**config.mk**
```make
export PLATFORM = asap7
export DESIGN_NAME = instr_fetch_unit
export DESIGN_NICKNAME = d
export VERILOG_FILES = /design/src/rtl/instr_fetch_unit.sv
export SDC_FILE = /design/constraint.sdc
export NUM_CORES = 1
export LEC_CHECK = 0
export BUFFER_PORTS_ARGS = -buffer_cell BUFx2_ASAP7_75t_R
export CAP_MARGIN = 20
export CELL_PAD_IN_SITES_DETAIL_PLACEMENT = 0
export CELL_PAD_IN_SITES_GLOBAL_PLACEMENT = 1
export CORE_ASPECT_RATIO = 2
export CORE_MARGIN = 0.5
export CORE_UTILIZATION = 30
export CORNER = BC
export DETAILED_ROUTE_END_ITERATION = 7
export GPL_ROUTABILITY_DRIVEN = 0
export PLACE_DENSITY_LB_ADDON = 0.1
export SLEW_MARGIN = 10
export SYNTH_ARGS = -nofsm -noshare
export SYNTH_HDL_FRONTEND = slang
export SYNTH_SLANG_ARGS = --single-unit
```
**constraint.sdc**
```tcl
# times in ps, capacitances in fF
create_clock -name clk -period 425 [get_ports clk]
set_input_delay 106.25 -clock clk [delete_from_list [all_inputs] [get_ports clk]]
set_output_delay 106.25 -clock clk [all_outputs]
set_load 1 [all_outputs]
```
**src/rtl/instr_fetch_unit.sv**
```systemverilog
// Instruction fetch requester: issues word addresses, captures the one-cycle-late
// read data into a 2-entry FIFO and presents it to decode over valid/ready.
module instr_fetch_unit #(
  parameter logic [31:0] RESET_PC = 32'h0000_0000
) (
  input  logic        clk,
  input  logic        rst,
  input  logic        fetch_en,
  input  logic        redirect_valid,
  input  logic [31:0] redirect_pc,
  output logic [31:0] mem_addr,
  input  logic [31:0] mem_data,
  output logic        out_valid,
  input  logic        out_ready,
  output logic [31:0] out_instr,
  output logic [31:0] out_pc
);

  typedef struct packed {
    logic [31:0] pc;
    logic [31:0] instr;
  } fetch_beat_t;

  logic [31:0] r_pc_issue;
  logic        r_inflight_valid;
  logic [31:0] r_inflight_pc;
  fetch_beat_t r_fifo [2];
  logic [1:0]  r_count;
  logic        r_wr_ptr;
  logic        r_rd_ptr;

  logic        w_pop;
  logic        w_push;
  logic        w_issue;
  logic [2:0]  w_occ;
  logic [31:0] w_redirect_pc;

  assign w_pop         = out_valid & out_ready;
  assign w_push        = r_inflight_valid;
  // Occupancy after this edge if nothing new is issued; one free slot is needed
  // for the word that an issue now would push one edge later.
  assign w_occ         = {1'b0, r_count} + {2'b00, r_inflight_valid} - {2'b00, w_pop};
  assign w_issue       = fetch_en & ~redirect_valid & (w_occ <= 3'd1);
  assign w_redirect_pc = redirect_pc & ~32'h3;

  assign mem_addr  = r_pc_issue;
  assign out_valid = (r_count != 2'd0);
  assign out_instr = r_fifo[r_rd_ptr].instr;
  assign out_pc    = r_fifo[r_rd_ptr].pc;

  always_ff @(posedge clk or posedge rst) begin
    if (rst) begin
      r_pc_issue       <= RESET_PC;
      r_inflight_valid <= 1'b0;
      r_inflight_pc    <= '0;
      r_fifo[0]        <= '0;
      r_fifo[1]        <= '0;
      r_count          <= '0;
      r_wr_ptr         <= 1'b0;
      r_rd_ptr         <= 1'b0;
    end else if (redirect_valid) begin
      r_pc_issue       <= w_redirect_pc;
      r_inflight_valid <= 1'b0;
      r_count          <= '0;
      r_wr_ptr         <= 1'b0;
      r_rd_ptr         <= 1'b0;
    end else begin
      if (w_issue) begin
        r_inflight_valid <= 1'b1;
        r_inflight_pc    <= r_pc_issue;
        r_pc_issue       <= r_pc_issue + 32'd4;
      end else begin
        r_inflight_valid <= 1'b0;
      end
      if (w_push) begin
        r_fifo[r_wr_ptr] <= '{pc: r_inflight_pc, instr: mem_data};
        r_wr_ptr         <= ~r_wr_ptr;
      end
      if (w_pop) r_rd_ptr <= ~r_rd_ptr;
      r_count <= r_count + {1'b0, w_push} - {1'b0, w_pop};
    end
  end

  always_ff @(posedge clk) begin
    if (!rst && !redirect_valid)
      assert (!(w_push && !w_pop && r_count == 2'd2));
  end

endmodule

```
## Word level (Yosys, flattened, before mapping)

Index checks and enable logic that the tools add are counted.

- Register bits after elaboration: 197
- Output and inout port bits: 97
- Word-level logic and storage cells: 49

- $lt $le $gt $ge: 4
- Reduce and logical (&&, ||, !) cells: 7
- Bitwise logic cells: 8
- $add $sub $neg: 5
- Muxes and demuxes: 15

Operators with widths:

| cell | count |
|---|---|
| 64-bit 2-to-1 mux | 4 |
| 128-bit bitwise mux | 1 |
| 64-bit demux with 1-bit select | 1 |
| 32-bit 2-to-1 mux | 2 |
| 32-bit by 3-bit adder with 32-bit output, second input constant | 1 |
| 2-bit nonzero test | 4 |
| 1-bit 2-to-1 mux | 6 |
| 2-bit >= comparator, second input constant | 2 |
| 1-bit NOT with 2-bit output | 2 |
| 2-bit AND reduction | 2 |
| 2-bit by 1-bit adder with 3-bit output | 1 |
| 1-bit bitwise AND | 3 |
| 3-bit by 1-bit less-or-equal comparator with 1-bit output, second input constant | 1 |
| 1-bit NOT | 3 |
| 3-bit by 1-bit subtractor with 3-bit output | 1 |
| 2-bit by 1-bit adder with 2-bit output | 1 |
| 2-bit by 1-bit < comparator with 1-bit output, second input constant | 1 |
| 2-bit 2-to-1 mux | 1 |
| 2-bit by 1-bit subtractor with 2-bit output | 1 |
| 1-bit logical AND | 1 |

## Depth between registers and ports, before layout

Gate-level depths: netlist (run 1).

- Depth after elaboration: 7
- Depth in mapped cells: 8
- Depth with buffers taken out: 6

## Least setup slack after synthesis (run 1)

Ideal clock, no wire load.

- Path type: input -> register
- Start point: input port redirect_valid
- End point: register r_fifo[41] (netlist bit)
- Setup slack: 168.2 ps
- Stages on the path: 7
- Path buffers: 3
- Library setup time: 14.7 ps
- Arrival: 242.1 ps
- Cell sequence: BUFx2 INVx1 AND3x1 BUFx2 BUFx2 NAND2x1 OA21x2

- Cells in the longest elaborated chain, start to end: 2

Ends and longest elaborated chain:

| element | line | source |
|---|---|---|
| from (decl) | 9 | `input logic redirect_valid,` |
| 1-bit NOT (no source line) | n/a |  |
| 2-bit AND reduction (no source line) | n/a |  |
| to (signal, indexed assignment) | 76 | `r_fifo[r_wr_ptr] <= '{pc: r_inflight_pc, instr: mem_data};` |
| to (decl) | 27 | `fetch_beat_t r_fifo [2];` |

Every way passes these cells.
A chain may end at the register's enable or synchronous reset.

## Final worst setup path (run 1)

- Start point: register r_rd_ptr
- End point: output port out_instr[30]

- Cells in the longest elaborated chain, start to end: 4

Ends and longest elaborated chain:

| element | line | source |
|---|---|---|
| from (decl) | 30 | `logic r_rd_ptr;` |
| from (signal assigned) | 79 | `if (w_pop) r_rd_ptr <= ~r_rd_ptr;` |
| 1-bit NOT with 2-bit output (implied by the code) | 48 | `assign out_instr = r_fifo[r_rd_ptr].instr;` |
| 64-bit 2-to-1 mux (3 in a row) | n/a |  |
| to (decl) | 15 | `output logic [31:0] out_instr,` |

Every way passes these cells. The select of a mux whose other input is x is not followed.

==> results of run 1 <==
-- cells in the mapped netlist --
cell type / n
XOR2x2_ASAP7_75t_R: 1
NOR2x1_ASAP7_75t_R: 4
OR3x2_ASAP7_75t_R: 1
AO21x1_ASAP7_75t_R: 23
OA21x2_ASAP7_75t_R: 196
DFFASRHQNx1_ASAP7_75t_R: 189
XNOR2x1_ASAP7_75t_R: 7
AO22x1_ASAP7_75t_R: 1
INVx2_ASAP7_75t_R: 1
NOR3x1_ASAP7_75t_R: 2
OAI21x1_ASAP7_75t_R: 5
XNOR2x2_ASAP7_75t_R: 16
AOI211x1_ASAP7_75t_R: 1
BUFx3_ASAP7_75t_R: 4
BUFx6f_ASAP7_75t_R: 2
OR2x2_ASAP7_75t_R: 42
AOI22x1_ASAP7_75t_R: 1
OR4x1_ASAP7_75t_R: 19
OA211x2_ASAP7_75t_R: 2
AOI21x1_ASAP7_75t_R: 32
TIEHIx1_ASAP7_75t_R: 1
AND3x1_ASAP7_75t_R: 6
INVx1_ASAP7_75t_R: 99
OR3x1_ASAP7_75t_R: 22
TIELOx1_ASAP7_75t_R: 1
AND2x2_ASAP7_75t_R: 52
BUFx2_ASAP7_75t_R: 60
OR5x1_ASAP7_75t_R: 9
AO221x1_ASAP7_75t_R: 3
NAND2x1_ASAP7_75t_R: 154
AO32x1_ASAP7_75t_R: 1
-- area by class of cell --
class | instances | area (um2)
repair buffers | 176 | 13.4
inverters | 100 | 4.43
well taps | 226 | 6.59
multi-input cells | 600 | 59.5
clock buffers | 23 | 6.53
clock inverters | 9 | 1.06
tie cells | 193 | 8.44
flip-flops and latches | 189 | 71.6
fillers | 2374 | 293
-- power groups by stage --
stage          Clock [mW]  Combinational [mW]  Sequential, mW
4_1_cts             0.765               0.726            1.05
2_1_floorplan           0               0.570            1.05
3_3_place_gp            0               0.718            1.06
5_1_grt             0.784               0.761            1.05
6_report            0.750               0.718            1.04
3_5_place_dp            0               0.722            1.06
-- flip-flops by register name, indices dropped and copies added (netlist names) --
name / flops
r_count: 2
mem_addr: 30
r_fifo: 124
r_rd_ptr: 1
r_inflight_valid: 1
r_wr_ptr: 1
r_inflight_pc: 30
-- logic make-up after synthesis --
kind of cell           after synthesis  synth area share, %
other                                2               0.0622
AO/OA/AOI/OAI                      265                 19.6
flip-flops                         189                 51.0
AND/OR/NAND/NOR                    311                 19.9
buffers and inverters              166                 6.69
XOR/XNOR                            24                 2.81
-- how the worst max path moves through the flow --
stage	startpoint	endpoint	slack, ps	cells after the start
floorplan	rst	mem_addr[10]$_DFFE_PP0P_	145	1
global route	r_rd_ptr$_DFFE_PP0P_	out_instr[30]	81	4
global placement	redirect_valid	r_fifo[109]$_DFFE_PP0P_	104	6
finish	r_rd_ptr$_DFFE_PP0P_	out_instr[30]	87	4
CTS	r_rd_ptr$_DFFE_PP0P_	out_instr[30]	93	4
detailed placement	redirect_valid	r_fifo[107]$_DFFE_PP0P_	103	6
-- stage by stage --
| step | instances | total power [mW] | area (um2) |
|---|---|---|---|
| floorplan | 1148 | 1.62 | 149 |
| global placement | 1484 | 1.78 | 164 |
| detailed placement | 1484 | 1.78 | 164 |
| CTS | 1516 | 2.54 | 172 |
| global route | 1516 | 2.60 | 172 |
| finish | 1516 | 2.51 | 172 |
-- routing by layer --
metal  global-route usage (%)  wire length (um)  vias up
M1                          -                 -     3524
M2                       18.5              1380     5395
M3                       14.2              1440      388
M4                       2.14               205       71
M5                       1.90                69        0
M6                          0                 0        0
M7                          0                 0        -
==> impl_metrics.prom, run 1 <==
# TYPE chip_impl_metric gauge
chip_impl_metric{name="initial_core_util",unit="%"} 30.3
chip_impl_metric{name="final_util",unit="%"} 36.9
chip_impl_metric{name="r2r_setup_slack",unit="ps"} 170
chip_impl_metric{name="clk_latency",unit="ps"} 63
chip_impl_metric{name="synth_seq_area_share",unit="%"} 51.0
chip_impl_metric{name="totalWireLength",unit="mm"} 3.09
chip_impl_metric{name="die_height",unit="um"} 31.6
chip_impl_metric{name="hold_path_depth",unit=""} 1
chip_impl_info{name="timing.critical_path.to_type",value="output port"} 1
chip_impl_info{name="path_class",value="reg2out"} 1
chip_impl_metric{name="synth_top_cell_area_share",unit="%"} 51.0
chip_impl_info{name="timing.critical_path.cells",value="BUFx6f -> NAND2x1 -> OA21x2 -> BUFx2"} 1
chip_impl_metric{name="via_count_normalized_by_instance_count",unit=""} 6.19
chip_impl_metric{name="cells_on_worst_reg2reg_path",unit=""} 5
chip_impl_metric{name="grt_max_degree",unit=""} 60
chip_impl_metric{name="hold_ws",unit="ps"} 39.5
chip_impl_metric{name="grt_pass1_wl",unit="mm"} 4.83
chip_impl_metric{name="timing_hold_violations_final",unit=""} 0
chip_impl_metric{name="insertedDiodeCount",unit=""} 0
chip_impl_metric{name="gr-usage-all-layers",unit="%"} 7.45
chip_impl_metric{name="row_cnt",unit=""} 113
chip_impl_metric{name="final.period_utilization",unit="%"} 79.5
chip_impl_metric{name="core_region_area",unit="um2"} 465
chip_impl_metric{name="final_layout_size_suffix_gt1_share",unit="%"} 40.5
chip_impl_metric{name="max_slew.worst_pin.slew",unit="ps"} 196
chip_impl_info{name="layout_common_cells",value="196 x OA21x2_ASAP7_75t_R, 189 x DFFASRHQNx1_ASAP7_75t_R, 189 x TIEHIx1_ASAP7_75t_R"} 1
chip_impl_metric{name="yosys_warns",unit=""} 1
chip_impl_metric{name="postCtsSetupBuffers",unit=""} 0
chip_impl_metric{name="final_max_slew_viol_count",unit=""} 0
chip_impl_metric{name="clockBufferDepth",unit=""} 2
chip_impl_metric{name="sequentialPowerShare",unit="%"} 41.6
chip_impl_info{name="clockRootBuffer",value="BUFx8_ASAP7_75t_R"} 1
chip_impl_info{name="worst_setup_path_start_kind",value="flip-flop"} 1
chip_impl_metric{name="report.final.setup_viol",unit=""} 0
chip_impl_metric{name="drc",unit=""} 0
chip_impl_metric{name="area_growth",unit="%"} 22.1
chip_impl_metric{name="synthCells",unit=""} 957
chip_impl_metric{name="final.min_clock_period",unit="ps"} 338
chip_impl_metric{name="drt_iter0_drc",unit=""} 136
chip_impl_metric{name="synth_area",unit="um2"} 141
chip_impl_info{name="status",value="completed"} 1
chip_impl_metric{name="cap_viol_max_count",unit=""} 0
chip_impl_metric{name="cts_hold_buf",unit=""} 0
chip_impl_metric{name="number_of_distinct_standard_cells_referenced_by_the_synthesized_netlist",unit=""} 31
chip_impl_metric{name="tritoncts.num_buffers",unit=""} 17
chip_impl_metric{name="ys_seq_elements",unit=""} 189
chip_impl_metric{name="leakagePower",unit="nW"} 87.6
chip_impl_metric{name="cts.sinks",unit=""} 189
chip_impl_metric{name="worst_ep_arrival_time",unit="ps"} 231
chip_impl_metric{name="x_dimension_of_the_die",unit="um"} 16.3
chip_impl_metric{name="finish.net_count",unit=""} 1346
chip_impl_metric{name="dp_hpwl",unit="mm"} 2.05
chip_impl_metric{name="number_of_detailed_routing_iterations_run_before_antenna_repair",unit=""} 3
chip_impl_metric{name="power.switching",unit="mW"} 0.737
chip_impl_metric{name="p_sw_share",unit="%"} 29.3
chip_impl_metric{name="cellPowerDensity",unit="mW/mm2"} 14600
chip_impl_info{name="worst_path_max_delay_cell",value="DFFASRHQNx1_ASAP7_75t_R"} 1
chip_impl_metric{name="ir_worst_vdd",unit="mV"} 4.30
chip_impl_metric{name="maxClockFrequency",unit="GHz"} 2.96
chip_impl_info{name="main_area_contributors_after_synthesis",value="DFFASRHQNx1_ASAP7_75t_R 51%, OA21x2_ASAP7_75t_R 14%, NAND2x1_ASAP7_75t_R 9.6%"} 1
chip_impl_metric{name="cp_num_buf_inv",unit=""} 2
chip_impl_info{name="worstHoldEndpoint",value="r_fifo[120]$_DFFE_PP0P_"} 1
chip_impl_info{name="min_from",value="r_fifo[120]$_DFFE_PP0P_"} 1
chip_impl_metric{name="power.clock.fraction",unit="%"} 29.8
chip_impl_metric{name="cts_max_level",unit=""} 4
chip_impl_info{name="source_of_the_worst_register_to_register_timing_path",value="mem_addr[2]$_DFFE_PP0P_"} 1
chip_impl_metric{name="clock_skew",unit="ps"} 7.48
chip_impl_info{name="r2r-end",value="mem_addr[29]$_DFFE_PP0P_"} 1
chip_impl_metric{name="total_vias_in_the_final_route",unit=""} 9378
chip_impl_metric{name="num_io_pins",unit=""} 166
chip_impl_info{name="min_delay_worst_type",value="reg2reg"} 1
chip_impl_metric{name="detail_route.wl_per_cell",unit="um"} 2.04
chip_impl_metric{name="clkSlewWorstSetupHoldPaths",unit="ps"} 13
chip_impl_metric{name="power_report.internal_total",unit="mW"} 1.77
chip_impl_metric{name="worst_path_largest_cell_delay",unit="ps"} 60
chip_impl_metric{name="timing.setup.tns",unit="ps"} 0
chip_impl_metric{name="combinationalPowerShare",unit="%"} 28.6
chip_impl_info{name="most_common_cell_after_layout_fill_and_taps_aside",value="OA21x2_ASAP7_75t_R"} 1
chip_impl_metric{name="place.port_buffers",unit=""} 159
chip_impl_info{name="unrepaired_setup_endpoints_after_global_routing",value="false"} 1
chip_impl_info{name="synthDominantAreaCellType",value="DFFASRHQNx1_ASAP7_75t_R"} 1
chip_impl_metric{name="synth_area_per_cell",unit="um2"} 0.147
chip_impl_metric{name="overflow",unit=""} 0
chip_impl_metric{name="cts.repair.resized",unit=""} 0
chip_impl_metric{name="critical_path_peak_fanout",unit=""} 42
chip_impl_metric{name="dieArea",unit="um2"} 515
chip_impl_metric{name="slew-limit-headroom",unit="%"} 38.7
chip_impl_metric{name="number_of_global_route_vias_before_repair",unit=""} 8879
chip_impl_metric{name="place_ws",unit="ps"} 103
chip_impl_info{name="tritoncts",value="done"} 1
chip_impl_metric{name="cp.required",unit="ps"} 319
chip_impl_info{name="critical-path-top-delay-family",value="flip-flops"} 1
chip_impl_metric{name="setup_slack",unit="ps"} 87.3
chip_impl_metric{name="ant_nets",unit=""} 0
Power figures use the tool's default switching activity.
==> run 2, diff against run 1 <==
Clock period 425 ps to 336 ps, I/O delays scaled along.
==> impl_metrics.prom, run 2 (same netlist as run 1, synthesis figures left out) <==
# TYPE chip_impl_metric gauge
chip_impl_metric{name="timing.setup.tns",unit="ps"} 0
chip_impl_metric{name="dp_hpwl",unit="mm"} 2.05
chip_impl_metric{name="drc",unit=""} 0
chip_impl_metric{name="num_io_pins",unit=""} 166
chip_impl_metric{name="fin_area",unit="um2"} 173
chip_impl_metric{name="final.period_utilization",unit="%"} 91.1
chip_impl_metric{name="totalWireLength",unit="mm"} 3.07
chip_impl_metric{name="r2r_setup_slack",unit="ps"} 83
chip_impl_metric{name="slew-limit-headroom",unit="%"} 49.5
chip_impl_metric{name="cells_on_worst_reg2reg_path",unit=""} 5
chip_impl_info{name="min_delay_worst_type",value="in2async"} 1
chip_impl_metric{name="p_sw_share",unit="%"} 30.1
chip_impl_metric{name="x_dimension_of_the_die",unit="um"} 16.3
chip_impl_info{name="tritoncts",value="done"} 1
chip_impl_metric{name="power.switching",unit="mW"} 0.945
chip_impl_metric{name="cts_max_level",unit=""} 4
chip_impl_info{name="status",value="completed"} 1
chip_impl_metric{name="dpl-instance-area",unit="um2"} 165
chip_impl_metric{name="cts.repair.resized",unit=""} 0
chip_impl_metric{name="dieArea",unit="um2"} 515
chip_impl_info{name="most_common_cell_after_layout_fill_and_taps_aside",value="OA21x2_ASAP7_75t_R"} 1
chip_impl_info{name="worst_path_max_delay_cell",value="DFFASRHQNx1_ASAP7_75t_R"} 1
chip_impl_metric{name="final.min_clock_period",unit="ps"} 306
chip_impl_info{name="timing.critical_path.cells",value="BUFx3 -> NAND2x1 -> OA21x2 -> BUFx2"} 1
chip_impl_info{name="regMostFlops",value="r_fifo"} 1
chip_impl_metric{name="gr-usage-all-layers",unit="%"} 7.38
chip_impl_info{name="source_of_the_worst_register_to_register_timing_path",value="mem_addr[2]$_DFFE_PP0P_"} 1
chip_impl_metric{name="number_of_detailed_routing_iterations_run_before_antenna_repair",unit=""} 3
chip_impl_metric{name="max_reg_flops",unit=""} 124
chip_impl_metric{name="final_layout_size_suffix_gt1_share",unit="%"} 40.7
chip_impl_metric{name="number_of_global_route_vias_before_repair",unit=""} 8849
chip_impl_metric{name="grt_pass1_wl",unit="mm"} 4.79
chip_impl_metric{name="power.clock.fraction",unit="%"} 29.0
chip_impl_metric{name="cts_hold_buf",unit=""} 0
chip_impl_metric{name="worst_ep_arrival_time",unit="ps"} 222
chip_impl_metric{name="final_max_slew_viol_count",unit=""} 0
chip_impl_metric{name="row_cnt",unit=""} 113
chip_impl_metric{name="leakagePower",unit="nW"} 88.6
chip_impl_info{name="worst_setup_path_start_kind",value="flip-flop"} 1
chip_impl_metric{name="finish.net_count",unit=""} 1351
chip_impl_info{name="timing.critical_path.to_type",value="output port"} 1
chip_impl_metric{name="maxClockFrequency",unit="GHz"} 3.27
chip_impl_metric{name="power_report.internal_total",unit="mW"} 2.19
chip_impl_metric{name="initial_core_util",unit="%"} 30.3
chip_impl_metric{name="clk_latency",unit="ps"} 62
chip_impl_metric{name="timing_hold_violations_final",unit=""} 0
chip_impl_info{name="layout_common_cells",value="196 x OA21x2_ASAP7_75t_R, 189 x DFFASRHQNx1_ASAP7_75t_R, 189 x TIEHIx1_ASAP7_75t_R"} 1
chip_impl_metric{name="report.final.setup_viol",unit=""} 0
chip_impl_info{name="unrepaired_setup_endpoints_after_global_routing",value="false"} 1
chip_impl_info{name="clockRootBuffer",value="BUFx8_ASAP7_75t_R"} 1
chip_impl_metric{name="via_count_normalized_by_instance_count",unit=""} 6.17
chip_impl_metric{name="overflow",unit=""} 0
chip_impl_metric{name="cap_viol_max_count",unit=""} 0
chip_impl_metric{name="critical_path_peak_fanout",unit=""} 36
chip_impl_metric{name="cts.sinks",unit=""} 189
chip_impl_metric{name="ant_nets",unit=""} 0
chip_impl_metric{name="tritoncts.num_buffers",unit=""} 17
chip_impl_metric{name="total_vias_in_the_final_route",unit=""} 9384
chip_impl_metric{name="area_growth",unit="%"} 22.8
chip_impl_metric{name="combinationalPowerShare",unit="%"} 29.0
chip_impl_metric{name="ir_worst_vdd",unit="mV"} 5.97
chip_impl_metric{name="sequentialPowerShare",unit="%"} 42.0
chip_impl_metric{name="final_util",unit="%"} 37.1
chip_impl_metric{name="drt_iter0_drc",unit=""} 96
chip_impl_metric{name="detail_route.wl_per_cell",unit="um"} 2.02
chip_impl_metric{name="clock_skew",unit="ps"} 5.35
chip_impl_metric{name="clockBufferDepth",unit=""} 2
chip_impl_metric{name="insertedDiodeCount",unit=""} 0
chip_impl_info{name="r2r-end",value="mem_addr[29]$_DFFE_PP0P_"} 1
chip_impl_metric{name="postCtsSetupBuffers",unit=""} 0
chip_impl_metric{name="die_height",unit="um"} 31.6
chip_impl_metric{name="grt_max_degree",unit=""} 91
chip_impl_metric{name="place_ws",unit="ps"} 64.1
chip_impl_info{name="path_class",value="reg2out"} 1
chip_impl_metric{name="cp.required",unit="ps"} 252
chip_impl_metric{name="place.port_buffers",unit=""} 159
chip_impl_metric{name="clkSlewWorstSetupHoldPaths",unit="ps"} 15
chip_impl_metric{name="setup_slack",unit="ps"} 29.8
chip_impl_metric{name="max_slew.worst_pin.slew",unit="ps"} 162
chip_impl_metric{name="worst_path_largest_cell_delay",unit="ps"} 51
chip_impl_metric{name="core_region_area",unit="um2"} 465
chip_impl_metric{name="cellPowerDensity",unit="mW/mm2"} 18200
==> run 2: per-stage QoR <==
step / hold slack (ps) / instances / power, mW
4_1_cts: 30.8 / 1521 / 3.17
3_5_place_dp: 39.8 / 1489 / 2.26
5_1_grt: 31.9 / 1521 / 3.25
3_3_place_gp: 39.4 / 1489 / 2.25
2_1_floorplan: 38.4 / 1148 / 2.05
6_report: 31.5 / 1521 / 3.14
==> run 2: worst max-delay path by stage <==
stage                    startpoint  cells after the start                       end
2_1_floorplan                   rst                      1  mem_addr[10]$_DFFE_PP0P_
6_report       r_rd_ptr$_DFFE_PP0P_                      4             out_instr[27]
3_5_place_dp              out_ready                      7  mem_addr[29]$_DFFE_PP0P_
5_1_grt        r_rd_ptr$_DFFE_PP0P_                      4             out_instr[29]
3_3_place_gp              out_ready                      7  mem_addr[29]$_DFFE_PP0P_
4_1_cts        r_rd_ptr$_DFFE_PP0P_                      4             out_instr[19]
==> run 2: worst max-delay path, delay by kind of cell, from the launching register on <==
family                 cells  cell delay (ps)
AO/OA/AOI/OAI              1               19
flip-flops                 1               51
AND/OR/NAND/NOR            1               23
buffers and inverters      2               54
==> run 2: power groups by stage <==
stage	logic, mW	registers [mW]	clock network, mW
after CTS	0.921	1.32	0.930
after detailed placement	0.915	1.34	0
after global routing	0.965	1.34	0.952
after floorplan	0.721	1.33	0
after global placement	0.911	1.34	0
final	0.910	1.32	0.910
==> run 2: final cells by class <==
cell class                 instances  area [um2]
clock buffer                      19        5.77
clock inverter                    13        1.87
fill                            2355         292
inverter                         100        4.43
multi-input combinational        600        59.5
sequential                       189        71.6
tap                              226        6.59
tie                              193        8.44
timing repair buffer             181        14.3
==> run 2: routing by layer <==
metal | routed length (um) | GRT usage, % | vias up | share of wire, %
M5 | 80 | 2.16 | 0 | 2.6
M4 | 211 | 2.08 | 70 | 6.9
M1 | - | - | 3535 | -
M6 | 0 | 0 | 0 | 0
M7 | 0 | 0 | - | 0
M3 | 1430 | 13.8 | 409 | 47
M2 | 1340 | 18.5 | 5370 | 44
==> run 3, diff against run 2 <==
Settings changed: GPL_TIMING_DRIVEN set to 0.
==> impl_metrics.prom, run 3 (same netlist as run 1, synthesis figures left out) <==
# TYPE chip_impl_metric gauge
chip_impl_info{name="status",value="completed"} 1
chip_impl_metric{name="gr-usage-all-layers",unit="%"} 8.23
chip_impl_info{name="clockRootBuffer",value="BUFx8_ASAP7_75t_R"} 1
chip_impl_metric{name="ir_worst_vdd",unit="mV"} 6.77
chip_impl_metric{name="insertedDiodeCount",unit=""} 0
chip_impl_metric{name="die_height",unit="um"} 31.6
chip_impl_metric{name="dp_hpwl",unit="mm"} 2.48
chip_impl_metric{name="overflow",unit=""} 0
chip_impl_metric{name="number_of_detailed_routing_iterations_run_before_antenna_repair",unit=""} 4
chip_impl_metric{name="critical_path_peak_fanout",unit=""} 10
chip_impl_info{name="layout_common_cells",value="218 x BUFx2_ASAP7_75t_R, 196 x OA21x2_ASAP7_75t_R, 189 x DFFASRHQNx1_ASAP7_75t_R, 189 x TIEHIx1_ASAP7_75t_R, 154 x NAND2x1_ASAP7_75t_R"} 1
chip_impl_metric{name="initial_core_util",unit="%"} 30.3
chip_impl_info{name="min_delay_worst_type",value="in2async"} 1
chip_impl_metric{name="max_slew.worst_pin.slew",unit="ps"} 156
chip_impl_info{name="worst_setup_path_start_kind",value="flip-flop"} 1
chip_impl_metric{name="area_growth",unit="%"} 25.1
chip_impl_metric{name="timing.setup.tns",unit="ps"} 0
chip_impl_metric{name="cts_hold_buf",unit=""} 0
chip_impl_metric{name="clock_skew",unit="ps"} 6.53
chip_impl_metric{name="report.final.setup_viol",unit=""} 0
chip_impl_metric{name="clk_latency",unit="ps"} 63
chip_impl_metric{name="r2r_setup_slack",unit="ps"} 107
chip_impl_metric{name="via_count_normalized_by_instance_count",unit=""} 6.22
chip_impl_metric{name="row_cnt",unit=""} 113
chip_impl_metric{name="maxClockFrequency",unit="GHz"} 3.12
chip_impl_info{name="most_common_cell_after_layout_fill_and_taps_aside",value="BUFx2_ASAP7_75t_R"} 1
chip_impl_info{name="worst_path_max_delay_cell",value="DFFASRHQNx1_ASAP7_75t_R"} 1
chip_impl_metric{name="core_region_area",unit="um2"} 465
chip_impl_metric{name="clockBufferDepth",unit=""} 2
chip_impl_info{name="tritoncts",value="done"} 1
chip_impl_metric{name="place_ws",unit="ps"} 60.4
chip_impl_metric{name="setup_slack",unit="ps"} 15.9
chip_impl_info{name="r2r-end",value="mem_addr[24]$_DFFE_PP0P_"} 1
chip_impl_info{name="crit_top_cell",value="BUFx2_ASAP7_75t_R"} 1
chip_impl_metric{name="postCtsSetupBuffers",unit=""} 0
chip_impl_metric{name="cellPowerDensity",unit="mW/mm2"} 18000
chip_impl_info{name="unrepaired_setup_endpoints_after_global_routing",value="false"} 1
chip_impl_metric{name="dieArea",unit="um2"} 515
chip_impl_metric{name="critical_path_cell_count",unit=""} 5
chip_impl_metric{name="final.period_utilization",unit="%"} 95.3
chip_impl_metric{name="cts.sinks",unit=""} 189
chip_impl_metric{name="final.min_clock_period",unit="ps"} 320
chip_impl_metric{name="place.port_buffers",unit=""} 158
chip_impl_metric{name="cap_viol_max_count",unit=""} 0
chip_impl_metric{name="number_of_global_route_vias_before_repair",unit=""} 9286
chip_impl_info{name="path_class",value="reg2out"} 1
chip_impl_metric{name="ant_nets",unit=""} 0
chip_impl_metric{name="grt_pass1_wl",unit="mm"} 5.24
chip_impl_metric{name="num_io_pins",unit=""} 166
chip_impl_metric{name="drc",unit=""} 0
chip_impl_metric{name="cells_on_worst_reg2reg_path",unit=""} 6
chip_impl_metric{name="timing_hold_violations_final",unit=""} 0
chip_impl_metric{name="x_dimension_of_the_die",unit="um"} 16.3
chip_impl_metric{name="tritoncts.num_buffers",unit=""} 17
chip_impl_metric{name="cts.repair.resized",unit=""} 0
chip_impl_metric{name="worst_path_largest_cell_delay",unit="ps"} 39
chip_impl_metric{name="max_reg_flops",unit=""} 124
chip_impl_metric{name="final_layout_size_suffix_gt1_share",unit="%"} 42.5
chip_impl_metric{name="cp_num_buf_inv",unit=""} 4
chip_impl_metric{name="detail_route.wl_per_cell",unit="um"} 2.20
chip_impl_metric{name="cp.required",unit="ps"} 252
chip_impl_metric{name="grt_max_degree",unit=""} 72
chip_impl_metric{name="multi_input_comb_area",unit="um2"} 59.4
chip_impl_metric{name="slew-limit-headroom",unit="%"} 51.2
chip_impl_metric{name="leakagePower",unit="nW"} 90.7
chip_impl_metric{name="drt_iter0_drc",unit=""} 93
chip_impl_metric{name="finish.net_count",unit=""} 1396
chip_impl_info{name="source_of_the_worst_register_to_register_timing_path",value="mem_addr[2]$_DFFE_PP0P_"} 1
chip_impl_metric{name="totalWireLength",unit="mm"} 3.45
chip_impl_metric{name="total_vias_in_the_final_route",unit=""} 9745
chip_impl_metric{name="final_max_slew_viol_count",unit=""} 0
chip_impl_metric{name="clkSlewWorstSetupHoldPaths",unit="ps"} 14
chip_impl_info{name="timing.critical_path.cells",value="BUFx2 -> BUFx2 -> BUFx2 -> OA21x2 -> BUFx2"} 1
chip_impl_info{name="regMostFlops",value="r_fifo"} 1
chip_impl_info{name="timing.critical_path.to_type",value="output port"} 1
chip_impl_metric{name="worst_ep_arrival_time",unit="ps"} 236
chip_impl_info{name="critical-path-top-delay-family",value="buffers and inverters"} 1
chip_impl_metric{name="cts_max_level",unit=""} 4
chip_impl_metric{name="ff_latch_area",unit="um2"} 71.6
chip_impl_metric{name="num-fill-cells",unit=""} 2409
## run 3: cell count changes in the layout (fill, tap and decap cells not counted), sizes merged
cell	change
BUF	+44
INV	-1
CKINVDC	+2
## run 3: cell type report
class | instances | area share (%)
inverters | 100 | 2.53
clock buffers | 18 | 3.15
tie cells | 193 | 4.80
plain buffers | 66 | 2.85
clock inverters | 14 | 1.45
well taps | 226 | 3.75
repair buffers | 160 | 6.92
flip-flops and latches | 189 | 40.7
multi-input cells | 600 | 33.8
## run 3: worst max path at each step
stage | startpoint | end | slack [ps]
2_1_floorplan | rst | mem_addr[10]$_DFFE_PP0P_ | 78
3_3_place_gp | rst | r_fifo[46]$_DFFE_PP0P_ | -26
3_5_place_dp | redirect_valid | r_fifo[45]$_DFFE_PP0P_ | 60
4_1_cts | r_rd_ptr$_DFFE_PP0P_ | out_pc[12] | 9
5_1_grt | r_rd_ptr$_DFFE_PP0P_ | out_pc[12] | 2
6_report | r_rd_ptr$_DFFE_PP0P_ | out_pc[12] | 16
## run 3: through the flow
step                      instances  power [mW]  hold slack (ps)  util [%]  area (um2)
after detailed placement       1534        2.27             39.8      36.1         168
after CTS                      1566        3.19             31.0      37.8         176
after global routing           1566        3.27             25.0      37.8         176
after floorplan                1148        2.05             38.4         -         149
final                          1566        3.16             29.4      37.8         176
after global placement         1532        2.27             39.4      36.0         167
## run 3: per-layer routing
metal  vias up  wire (um)  track usage (%)
M7           -          0                0
M6           0          0                0
M5           0         81             2.14
M4          64        237             2.21
M3         425       1630             15.8
M2        5630       1490             20.4
M1        3626          -                -
## run 3: where the power goes
group	internal [mW]	switching, mW	leakage, nW
sequential	1.16	0.159	23.0
clock	0.509	0.405	6.81
combinational	0.520	0.408	60.9
